===== src/rtl/negation_pkg.sv =====
// negation_pkg: shared mode encoding and constants for the negation pipeline
package negation_pkg;
  typedef enum logic [1:0] {MODE_NOT, MODE_NEG, MODE_ABS, MODE_PASS} mode_t;
  localparam int MAX_W = 1024;
  function automatic logic [MAX_W-1:0] min_neg(input int w);
    return MAX_W'(1) << (w - 1);
  endfunction
endpackage


===== src/rtl/negation_pipe_reg.sv =====
// negation_pipe_reg: one valid/ready register slice that can accept and drain in the same cycle
module negation_pipe_reg #(
  parameter int DATA_W = 8
) (
  input  logic              clk,
  input  logic              rst,
  input  logic              in_valid,
  output logic              in_ready,
  input  logic [DATA_W-1:0] in_data,
  output logic              out_valid,
  input  logic              out_ready,
  output logic [DATA_W-1:0] out_data
);
  assign in_ready = !out_valid || out_ready;
  // load whenever empty or draining; data only moves on a real transfer
  always_ff @(posedge clk) begin
    if (rst) begin
      out_valid <= 1'b0;
      out_data  <= '0;
    end else if (in_ready) begin
      out_valid <= in_valid;
      if (in_valid) out_data <= in_data;
    end
  end
endmodule


===== src/rtl/negation_unit_pipe.sv =====
// negation_unit_pipe: two-stage NOT/NEG/ABS/PASS unit with the negate carry split across stages
module negation_unit_pipe
  import negation_pkg::*;
#(
  parameter int WIDTH = 64,
  parameter int LO_W  = 32
) (
  input  logic             clk,
  input  logic             rst,
  input  logic             in_valid,
  output logic             in_ready,
  input  logic [WIDTH-1:0] in_a,
  input  mode_t            in_mode,
  output logic             out_valid,
  input  logic             out_ready,
  output logic [WIDTH-1:0] out_c,
  output logic             out_ovf,
  output logic             out_zero
);
  localparam int HI_W = WIDTH - LO_W;
  localparam logic [MAX_W-1:0] MN_FULL = min_neg(WIDTH);
  localparam logic [WIDTH-1:0] MIN_NEG = MN_FULL[WIDTH-1:0];
  logic             neg, inv, carry, ovf_c;
  logic [LO_W-1:0]  lo;
  logic [HI_W-1:0]  hi_cond;
  logic             s1_ready, s1_valid, s2_ready, s2_valid;
  logic             s1_ovf, s1_neg, s1_carry;
  logic [HI_W-1:0]  s1_hi;
  logic [LO_W-1:0]  s1_lo;
  logic [WIDTH-1:0] c;
  // stage 1: condition the operand, finish the low slice and keep its carry
  always_comb begin
    neg = in_mode == MODE_NEG || (in_mode == MODE_ABS && in_a[WIDTH-1]);
    inv = neg || in_mode == MODE_NOT;
    {carry, lo} = {1'b0, inv ? ~in_a[LO_W-1:0] : in_a[LO_W-1:0]} + (LO_W+1)'(neg);
    hi_cond = inv ? ~in_a[WIDTH-1:LO_W] : in_a[WIDTH-1:LO_W];
    ovf_c = (in_mode == MODE_NEG || in_mode == MODE_ABS) && in_a == MIN_NEG;
  end
  negation_pipe_reg #(.DATA_W(WIDTH + 3)) u_s1 (
    .clk(clk),
    .rst(rst),
    .in_valid(in_valid),
    .in_ready(s1_ready),
    .in_data({ovf_c, neg, carry, hi_cond, lo}),
    .out_valid(s1_valid),
    .out_ready(s2_ready),
    .out_data({s1_ovf, s1_neg, s1_carry, s1_hi, s1_lo})
  );
  // stage 2: ripple the stored carry into the high slice
  always_comb c = {s1_hi + HI_W'(s1_neg & s1_carry), s1_lo};
  negation_pipe_reg #(.DATA_W(WIDTH + 2)) u_s2 (
    .clk(clk),
    .rst(rst),
    .in_valid(s1_valid),
    .in_ready(s2_ready),
    .in_data({s1_ovf, c == '0, c}),
    .out_valid(s2_valid),
    .out_ready(out_ready),
    .out_data({out_ovf, out_zero, out_c})
  );
  assign in_ready  = s1_ready || rst;
  assign out_valid = s2_valid && !rst;
endmodule


===== config.mk =====
export PLATFORM = asap7
export DESIGN_NAME = negation_unit_pipe
export DESIGN_NICKNAME = d
export VERILOG_FILES = /design/src/rtl/negation_pkg.sv /design/src/rtl/negation_pipe_reg.sv /design/src/rtl/negation_unit_pipe.sv
export SDC_FILE = /design/constraint.sdc
export NUM_CORES = 1
export LEC_CHECK = 0
export BUFFER_PORTS_ARGS = -buffer_cell BUFx2_ASAP7_75t_R
export CAP_MARGIN = 15
export CORE_MARGIN = 1.2
export CORE_UTILIZATION = 59
export CORNER = BC
export CTS_BUF_LIST = BUFx8_ASAP7_75t_R
export CTS_CLUSTER_DIAMETER = 10
export DETAILED_ROUTE_END_ITERATION = 16
export GPL_TIMING_DRIVEN = 1
export HOLD_SLACK_MARGIN = 3.0
export PLACE_DENSITY_LB_ADDON = 0.3
export SYNTH_ARGS = -nofsm -noshare
export SYNTH_HDL_FRONTEND = slang
export SYNTH_HIERARCHICAL = 1
export SYNTH_MINIMUM_KEEP_SIZE = 0
export SYNTH_SLANG_ARGS = --single-unit
export TNS_END_PERCENT = 10

===== constraint.sdc =====
# times in ps, capacitances in fF
create_clock -name clk -period 650 [get_ports clk]
set_input_delay 97.5 -clock clk [delete_from_list [all_inputs] [get_ports clk]]
set_output_delay 97.5 -clock clk [all_outputs]
set_load 5 [all_outputs]

==> results.cfg, run 1 <==
[synthesis]
yosysWarningCount = 34
synth_sequential_area_ratio_pct = 33.91
synth_top_cell_area_share_pct = 33.91
synth_area_leader_cell = DFFHQNx1_ASAP7_75t_R
synth_area_per_cell_um2 = 0.1248
synthAdderAreaFrac_pct = 0
gate_count_after_technology_mapping = 930
synthesis.area_um2 = 116.1
synth_comb_area_leader = simple AND/OR/NAND/NOR gates
syn_nets = 1000
yosys-top-cells-area = DFFHQNx1_ASAP7_75t_R (34%), OA211x2_ASAP7_75t_R (13%), XNOR2x2_ASAP7_75t_R (11%), NAND2x1_ASAP7_75t_R (11%), INVx1_ASAP7_75t_R (6.3%)
synth_cell_types = 32
asyncSetResetFlopFracSynth_pct = 0
yosys.area_share.xor_xnor_pct = 15.36
synth_ff_type = DFFHQNx1_ASAP7_75t_R
complex_gate_fraction_of_the_synthesized_area_pct = 17.24
synth_simple_gate_area_share_pct = 23.26
synth_seq_cells = 135

[setup_path]
critPathMaxFanout = 44
critical-path-slowest-cell = BUFx3_ASAP7_75t_R
path_buf_inv = 3
critPathLaunchType = input pin
critical_path_class = input pin to flip-flop
timing.critical_path.slowest_cell_delay_ps = 59
crit_required_ps = 691
crit_path_cell_trace = BUFx2 -> INVx1 -> OA21x2 -> BUFx3 -> AND4x1 -> AO21x1 -> AND5x1 -> AO31x2 -> XNOR2x2 -> OA211x2
path_delay_family = compound AO/OA/AOI/OAI gates
crit_end_element = flip-flop
worst_ep_arrival_time_ps = 385

[sta]
fin_tns_setup_ps = 0
timing.final.crit_period_ps = 344.2
setup_viol_count_final = 0
fin_skew_ps = 3.456
worst_pin_slew_ps = 240.8
timing_max_transition_violations_final = 0
fin_worst_hold_slack_ps = 53.88
postLayoutSetupSlackWorst_ps = 305.8
setup_repair_after_global_routing_missed_its_margin = false
post-route-period-util_pct = 52.96
slew_headroom_pct = 24.76
finalHoldViolations = 0
fmax_ghz = 2.905

[layout]
final_nets = 1105
layout_commonest_cell = INVx1_ASAP7_75t_R
layout.cell_area.non_filler_um2 = 130.2
fillCellCount = 1050
share_of_layout_cells_above_drive_strength_1_pct = 43.74
antennaDiodeCount = 0
final_cells = 1149
final_cell_mix = INVx1_ASAP7_75t_R (168), NAND2x1_ASAP7_75t_R (145), BUFx2_ASAP7_75t_R (137), DFFHQNx1_ASAP7_75t_R (135), OA211x2_ASAP7_75t_R (134)
area_overhead_vs_synth_pct = 12.16

[clock_network]
insertion_delay_ps = 48
cts_tree = built
numCtsBuffers = 17
count_of_clock_tree_sinks = 135
clock_tree.buffer_depth = 2
post_cts.repair.setup_buffers = 0
cts_max_level = 4
cts_resized = 0
count_of_hold_buffers_inserted_by_post_cts_repair = 0
clk_root_buf = BUFx8_ASAP7_75t_R
clk_pin_slew_worst_paths_ps = 12

[route]
postRouteWirelength_mm = 2.236
ant_nets = 0
wl_per_cell_um = 1.946
drt-initial-drc-count = 381
detailed_route_via_count = 8112
route.detailed.vias_per_inst = 7.060
drt_pass_1_iters = 4
drc = 0

[power_and_ir_drop]
vdd_ir_drop_max_uv = 2703
power_leakage_nw = 85.45
power_density_nw_per_um2 = 6535

[floorplan]
start_util_pct = 60.52
die_area_um2 = 269.8
core_um2 = 191.8
count_of_boundary_i_o_pins = 138
floorplan.rows = 51
die_y_um = 16.43
die_x_um = 16.43

[place]
numPortBuffers = 137
placement.cell_area_um2 = 125.8
placement.setup.worst_slack_ps = 248.2
detailed_place_hpwl_mm = 1.720
gpl_congestion = 0.5325
place.detailed.instances = 1118

[global_routing]
grt_start_max_net_pins = 134
first_global_vias = 7299
track_usage_pct = 9.986
global_route.overflow_total = 0
grt_pass1_wl_mm = 3.522

[flow_run]
count_of_max_cap_constraint_violations = 0

[run_status]
status = complete, no violations

[hold_path]
hp-class = flip-flop to flip-flop
[metrics by stage]
| step | util, % | power (mW) |
|---|---|---|
| 2_1_floorplan | - | 0.5384 |
| 3_3_place_gp | 65.10 | 0.5801 |
| 3_5_place_dp | 65.56 | 0.5821 |
| 4_1_cts | 67.88 | 0.8508 |
| 5_1_grt | 67.88 | 0.8707 |
| 6_report | 67.88 | 0.8510 |
[report_power, final]
group	total, mW	switching [mW]	internal [mW]
combinational	0.212	0.103	0.110
clock	0.275	0.118	0.157
sequential	0.363	0.0183	0.345
total	0.851	0.239	0.612
[sequential cells by signal, indices dropped and copies added (netlist names)]
name            count
u_s1/out_data      67
u_s2/out_data      66
u_s1/out_valid      1
u_s2/out_valid      1
[final cells by class]
| type | count | area, um2 | area share, % |
|---|---|---|---|
| Clock buffer | 22 | 3.849 | 2.956 |
| Clock inverter | 9 | 0.5978 | 0.4591 |
| Inverter | 167 | 7.305 | 5.610 |
| Multi-Input combinational cell | 569 | 64.85 | 49.80 |
| Sequential cell | 135 | 39.37 | 30.23 |
| Tap cell | 102 | 2.974 | 2.284 |
| Timing Repair Buffer | 145 | 11.27 | 8.655 |
[worst register-to-register path, stage delays in order, from the launching register on]
cell and delay, ps:
DFFHQNx1_ASAP7_75t_R 41, INVx1_ASAP7_75t_R 17, AND4x1_ASAP7_75t_R 44, AND5x2_ASAP7_75t_R 47
AND4x1_ASAP7_75t_R 48, NAND3x1_ASAP7_75t_R 12, XOR2x2_ASAP7_75t_R 28, AND5x1_ASAP7_75t_R 28
AND4x2_ASAP7_75t_R 26, OA211x2_ASAP7_75t_R 19
[cell usage after synthesis (all sizes together), types with 8 or more instances]
master  count
AND2        8
XOR2       27
BUF        59
DFFHQN    135
AND3       24
OR3        14
XNOR2      84
NAND2     145
INV       167
AND5       15
AO21       14
OA211     134
AND4       18
OA21       12
NOR2       13
OR5        10
OR2        14
OR4        18
[per-layer routing]
layer	track usage [%]	share of wire (%)	wire [um]	vias to the layer above
M1	-	-	-	3284
M2	26.56	45	999	4316
M3	16.51	41	926	439
M4	3.619	11	241	73
M5	2.540	3.1	69	0
M6	0	0	0	0
M7	0	0	0	-
[path summary, 6_finish.rpt]
kind,start,endpoint,slack [ps],cells past startpoint
setup / recovery,in_a[63],u_s1/out_data[31],306,10
hold / removal,u_s1/out_data[15],u_s2/out_data[15],54,2
setup reg to reg,u_s1/out_data[32],u_s2/out_data[64],331,9
hold reg to reg,u_s1/out_data[15],u_s2/out_data[15],54,2
[logic make-up after synthesis]
group,Yosys count
buffers and inverters,226
XOR/XNOR,111
flip-flops,135
AO/OA/AOI/OAI,174
AND/OR/NAND/NOR,284
(Power assumes the default switching activity.)
==> run 2, diff against run 1 <==
--- a/config.mk
+++ b/config.mk
@@ -5,10 +5,11 @@
 export SDC_FILE = /design/constraint.sdc
 export NUM_CORES = 1
 export LEC_CHECK = 0
+export ABC_AREA = 1
 export BUFFER_PORTS_ARGS = -buffer_cell BUFx2_ASAP7_75t_R
 export CAP_MARGIN = 15
 export CORE_MARGIN = 1.2
-export CORE_UTILIZATION = 59
+export CORE_UTILIZATION = 55
 export CORNER = BC
 export CTS_BUF_LIST = BUFx8_ASAP7_75t_R
 export CTS_CLUSTER_DIAMETER = 10
==> constraint.sdc (replaced) <==
# times in ps, capacitances in fF
create_clock -name clk -period 310 [get_ports clk]
set_input_delay 46.5 -clock clk [delete_from_list [all_inputs] [get_ports clk]]
set_output_delay 46.5 -clock clk [all_outputs]
set_load 5 [all_outputs]
==> results.cfg, run 2 <==
[route]
detailed_route_via_count = 8848
routed_length_on_m3_um = 961
drt-initial-drc-count = 175
wirelength_m2_mm = 1.234
route.detailed.vias_per_inst = 6.073
drt_pass_1_iters = 3
drc = 0
wl_per_cell_um = 1.664
ant_nets = 0
postRouteWirelength_mm = 2.425
dr_wl_m4_um = 168

[synthesis]
synth_cell_types = 32
synth_area_per_cell_um2 = 0.1199
asyncSetResetFlopFracSynth_pct = 0
cell_with_the_most_instances_after_synthesis = NOR2x1_ASAP7_75t_R
synth_area_leader_cell = DFFHQNx1_ASAP7_75t_R
ys_top_cells_by_count = NOR2x1_ASAP7_75t_R (211), INVx1_ASAP7_75t_R (197), AND2x2_ASAP7_75t_R (148)
yosysWarningCount = 34
synth_ff_type = DFFHQNx1_ASAP7_75t_R
gate_count_after_technology_mapping = 1208
synthesis.area_um2 = 144.9
synth_top_cell_area_share_pct = 27.17
synth_seq_cells = 135
yosys-top-cells-area = DFFHQNx1_ASAP7_75t_R (27%), NOR2x1_ASAP7_75t_R (13%), OAI21x1_ASAP7_75t_R (11%), AND2x2_ASAP7_75t_R (8.9%), XOR2x2_ASAP7_75t_R (8.2%)
syn_nets = 1278
synth_sequential_area_ratio_pct = 27.17

[power_and_ir_drop]
vdd_ir_drop_max_uv = 5453
power_density_nw_per_um2 = 12010
total_design_power_mw = 1.899
power_leakage_nw = 100.7

[sta]
finalHoldViolations = 0
fin_skew_ps = 3.611
setup_repair_after_global_routing_missed_its_margin = false
timing_max_transition_violations_final = 0
worst_pin_slew_ps = 105.5
setup_viol_count_final = 0
fin_tns_setup_ps = 0
timing.final.crit_period_ps = 272.7
fmax_ghz = 3.668
postLayoutSetupSlackWorst_ps = 37.35
slew_headroom_pct = 67.02
post-route-period-util_pct = 87.95

[global_routing]
grt_pass1_wl_mm = 3.976
track_usage_pct = 8.640
grt_start_max_net_pins = 70
first_global_vias = 8269
global_route.overflow_total = 0

[layout]
final_cell_mix = NOR2x1_ASAP7_75t_R (211), INVx1_ASAP7_75t_R (199), AND2x2_ASAP7_75t_R (148), OAI21x1_ASAP7_75t_R (140), BUFx2_ASAP7_75t_R (137)
multi_input_area_um2 = 90.60
layout.cell_area.non_filler_um2 = 158.1
share_of_layout_cells_above_drive_strength_1_pct = 36.59
area.sequential_um2 = 39.37
area_overhead_vs_synth_pct = 9.118
final_util_pct = 61.46
layout_commonest_cell = NOR2x1_ASAP7_75t_R
largestRegisters = u_s1/out_data x67, u_s2/out_data x66
largest_register_ff_count = 67
final_nets = 1397
regMostFlops = u_s1/out_data
antennaDiodeCount = 0
fillCellCount = 1488

[setup_path]
critPathMaxFanout = 7
critical_path_class = flip-flop to flip-flop
critPathLaunchType = flip-flop
worst_ep_arrival_time_ps = 316
crit_required_ps = 354
crit_end_element = flip-flop

[place]
placement.setup.worst_slack_ps = 21.70
placement.cell_area_um2 = 154.1
gpl_congestion = 0.5461
detailed_place_hpwl_mm = 2.027
numPortBuffers = 137

[floorplan]
die_y_um = 18.63
core_um2 = 257.2
start_util_pct = 56.32
die_x_um = 18.63
floorplan.rows = 59
die_area_um2 = 347.0
count_of_boundary_i_o_pins = 138

[clock_network]
count_of_clock_tree_sinks = 135
cts_max_level = 4
post_cts.repair.setup_buffers = 0
count_of_hold_buffers_inserted_by_post_cts_repair = 0
cts_resized = 0
numCtsBuffers = 17
clk_root_buf = BUFx8_ASAP7_75t_R
cts_tree = built
insertion_delay_ps = 48
clock_tree.buffer_depth = 2
clk_pin_slew_worst_paths_ps = 11

[hold_path]
hp-class = input pin to flip-flop

[flow_run]
count_of_max_cap_constraint_violations = 0

[run_status]
status = complete, no violations
[run 2: worst max-delay path: stages (launching register included)]
cell and delay [ps]:
DFFHQNx1_ASAP7_75t_R 40, INVx1_ASAP7_75t_R 16, NAND2x2_ASAP7_75t_R 16, NOR2x2_ASAP7_75t_R 20, NAND2x2_ASAP7_75t_R 23, NOR2x1_ASAP7_75t_R 15, NAND2x1_ASAP7_75t_R 16, NOR2x1_ASAP7_75t_R 14
XOR2x2_ASAP7_75t_R 30, NOR2x1_ASAP7_75t_R 9, NAND2x1_ASAP7_75t_R 12, NOR2x1_ASAP7_75t_R 11, NAND2x1_ASAP7_75t_R 11, NOR2x1_ASAP7_75t_R 11, OAI21x1_ASAP7_75t_R 11, NOR2x1_ASAP7_75t_R 9
[run 2: path summary, 6_finish.rpt]
path,from,to,slack (ps),depth (start not counted)
worst max register to register,u_s1/out_data[65],u_s2/out_data[64],37,15
worst min-delay path,rst,u_s1/out_valid,16,2
worst min register to register,u_s1/out_data[66],u_s2/out_data[65],46,3
worst max-delay path,u_s1/out_data[65],u_s2/out_data[64],37,15
[run 2: metrics by stage]
stage / cells / hold slack (ps)
2_1_floorplan: 1208 / 41.23
3_3_place_gp: 1426 / 47.26
3_5_place_dp: 1426 / 47.57
4_1_cts: 1457 / 14.28
5_1_grt: 1457 / 14.35
6_report: 1457 / 16.25
[run 2: kinds of logic (layout without fill, tap and decap cells)]
family,Yosys count,in the layout,synth area share [%]
simple gates,551,551,37.23
buf+inv,254,385,10.29
compound gates,148,148,11.96
flops,135,135,27.17
xor+xnor,120,120,13.36
[run 2: cell type report]
| class | count | area share (%) |
|---|---|---|
| multi-input cells | 819 | 57.31 |
| flip-flops and latches | 135 | 24.90 |
| repair buffers | 151 | 7.425 |
| inverters | 203 | 5.682 |
| well taps | 118 | 2.177 |
| clock buffers | 18 | 1.992 |
| clock inverters | 13 | 0.5073 |
[run 2: power by group]
part | total, mW | switching (mW) | leakage [nW] | internal (mW)
clock | 0.525 | 0.249 | 3.21 | 0.276
sequential | 0.755 | 0.0297 | 21.8 | 0.725
combinational | 0.619 | 0.346 | 75.7 | 0.273
[run 2: per-layer routing]
metal  vias to the layer above  share of wire [%]  global-route usage, %
M1                        3857                  -                      -
M2                        4607                 51                  24.45
M3                         322                 40                  13.84
M4                          62                6.9                  2.375
M5                           0                2.5                  2.119
M6                           0                  0                      0
M7                           -                  0                      0
==> run 3, diff against run 2 <==
--- a/config.mk
+++ b/config.mk
@@ -8,7 +8,6 @@
 export ABC_AREA = 1
 export BUFFER_PORTS_ARGS = -buffer_cell BUFx2_ASAP7_75t_R
 export CAP_MARGIN = 15
-export CORE_MARGIN = 1.2
 export CORE_UTILIZATION = 55
 export CORNER = BC
 export CTS_BUF_LIST = BUFx8_ASAP7_75t_R
==> results.cfg, run 3 (synthesized netlist as in run 2, its figures left out) <==
[sta]
fin_tns_setup_ps = 0
worst_pin_slew_ps = 173.1
fmax_ghz = 3.677
timing_max_transition_violations_final = 0
postLayoutSetupSlackWorst_ps = 38.04
setup_repair_after_global_routing_missed_its_margin = false
post-route-period-util_pct = 87.73
slew_headroom_pct = 45.90
setup_viol_count_final = 0
timing.final.crit_period_ps = 272.0
finalHoldViolations = 0
fin_skew_ps = 2.616

[clock_network]
clk_pin_slew_worst_paths_ps = 12
clk_root_buf = BUFx8_ASAP7_75t_R
insertion_delay_ps = 47
count_of_hold_buffers_inserted_by_post_cts_repair = 0
cts_tree = built
numCtsBuffers = 17
cts_max_level = 4
cts_resized = 0
count_of_clock_tree_sinks = 135
clock_tree.buffer_depth = 2
post_cts.repair.setup_buffers = 0

[layout]
antennaDiodeCount = 0
layout_commonest_cell = NOR2x1_ASAP7_75t_R
largest_register_ff_count = 67
layout.cell_area.non_filler_um2 = 158.7
final_nets = 1398
largestRegisters = u_s1/out_data x67, u_s2/out_data x66
regMostFlops = u_s1/out_data
fillCellCount = 1493
area_overhead_vs_synth_pct = 9.531
final_cell_mix = NOR2x1_ASAP7_75t_R (211), INVx1_ASAP7_75t_R (197), AND2x2_ASAP7_75t_R (148), OAI21x1_ASAP7_75t_R (140), BUFx2_ASAP7_75t_R (137)
share_of_layout_cells_above_drive_strength_1_pct = 36.79
final_cells = 1458

[place]
gpl_congestion = 0.5590
placement.cell_area_um2 = 154.4
detailed_place_hpwl_mm = 1.978
numPortBuffers = 137
placement.setup.worst_slack_ps = 15.45
place.detailed.instances = 1427

[flow_run]
count_of_max_cap_constraint_violations = 0

[setup_path]
path_delay_family = simple AND/OR/NAND/NOR gates
crit_required_ps = 355
crit_path_cell_trace = INVx1 -> NAND2x2 -> NOR2x2 -> NAND2x2 -> NOR2x1 -> NAND2x1 -> NOR2x1 -> XOR2x2 -> NOR2x1 -> NAND2x1 -> NOR2x1 -> NAND2x1 -> NOR2x1 -> OAI21x1 -> NOR2x1
timing.critical_path.slowest_cell_delay_ps = 40
critPathMaxFanout = 5
critical-path-slowest-cell = DFFHQNx1_ASAP7_75t_R
path_common_cell = NOR2x1_ASAP7_75t_R
critPathLaunchType = flip-flop
critical_path_class = flip-flop to flip-flop
crit_end_element = flip-flop
path_buf_inv = 1
worst_ep_arrival_time_ps = 317

[global_routing]
groute.layer.m3.usage_pct = 14.08
busiest_layer = M2
track_usage_pct = 9.102
first_global_vias = 8361
gr-usage-m2_pct = 26.27
grt_pass1_wl_mm = 3.964
global_route.overflow_total = 0
grt.m4_usage_pct = 2.645
grt_start_max_net_pins = 134

[route]
ant_nets = 0
drc = 0
drt_pass_1_iters = 4
detailed_route_via_count = 8815
route.detailed.vias_per_inst = 6.046
drt-initial-drc-count = 155
postRouteWirelength_mm = 2.392
wl_per_cell_um = 1.641

[power_and_ir_drop]
power_density_nw_per_um2 = 12250
vdd_ir_drop_max_uv = 5121
total_design_power_mw = 1.944
power_leakage_nw = 101.5

[floorplan]
core_um2 = 258.1
die_x_um = 18.23
die_y_um = 18.23
count_of_boundary_i_o_pins = 138
die_area_um2 = 332.3
floorplan.rows = 59
start_util_pct = 56.14

[run_status]
status = complete, no violations

[hold_path]
hp-class = input pin to flip-flop
[run 3: cell types whose count changed in the layout (fill, tap and decap cells not counted)]
cell                before  now
INVx4_ASAP7_75t_R        2    4
BUFx3_ASAP7_75t_R        5    8
INVx1_ASAP7_75t_R      199  197
INVx3_ASAP7_75t_R        2    3
INVx2_ASAP7_75t_R       13    9
INVx6_ASAP7_75t_R        0    2
BUFx8_ASAP7_75t_R       18   19
BUFx6f_ASAP7_75t_R       9    6
BUFx24_ASAP7_75t_R       0    1
[run 3: report_power, final]
group	total [mW]	leakage [nW]	internal [mW]	switching, mW
logic	0.624	76.2	0.279	0.345
clock network	0.565	3.58	0.296	0.269
registers	0.755	21.8	0.725	0.0308
total	1.94	101	1.30	0.644
[run 3: routing by layer]
layer  vias to the layer above  routed length [um]
M7                           -                   0
M4                          71                 203
M5                           0                  62
M3                         349                 921
M6                           0                   0
M2                        4536                1205
M1                        3859                   -
[run 3: area by class of cell]
| cell class | count | area (um2) | share of cell area (%) |
|---|---|---|---|
| clock buffer | 19 | 3.324 | 2.095 |
| clock inverter | 12 | 0.9623 | 0.6065 |
| inverter | 203 | 8.981 | 5.660 |
| multi-input combinational | 819 | 90.60 | 57.10 |
| sequential | 135 | 39.37 | 24.81 |
| tap | 118 | 3.441 | 2.169 |
| timing repair buffer | 152 | 12.00 | 7.562 |
[run 3: final timing paths]
check,start,end,slack (ps),depth (start not counted)
min,rst,u_s1/out_valid,15,2
min reg2reg,u_s1/out_data[66],u_s2/out_data[65],47,3
max reg2reg,u_s1/out_data[33],u_s2/out_data[64],38,15
max,u_s1/out_data[33],u_s2/out_data[64],38,15
[run 3: worst reg2reg max path: stages (launching register included)]
cell                  delay (ps)
DFFHQNx1_ASAP7_75t_R          40
INVx1_ASAP7_75t_R             18
NAND2x2_ASAP7_75t_R           20
NOR2x2_ASAP7_75t_R            22
NAND2x2_ASAP7_75t_R           20
NOR2x1_ASAP7_75t_R            16
NAND2x1_ASAP7_75t_R           16
NOR2x1_ASAP7_75t_R            14
XOR2x2_ASAP7_75t_R            30
NOR2x1_ASAP7_75t_R             9
NAND2x1_ASAP7_75t_R           12
NOR2x1_ASAP7_75t_R            11
NAND2x1_ASAP7_75t_R           11
NOR2x1_ASAP7_75t_R            11
OAI21x1_ASAP7_75t_R           11
NOR2x1_ASAP7_75t_R             9
[run 3: through the flow]
step                      utilization, %  hold slack, ps
after floorplan                        -           41.23
after global placement             59.82           47.75
after detailed placement           59.82           47.61
after CTS                          61.49           12.78
after global routing               61.49           12.87
final                              61.49           14.88
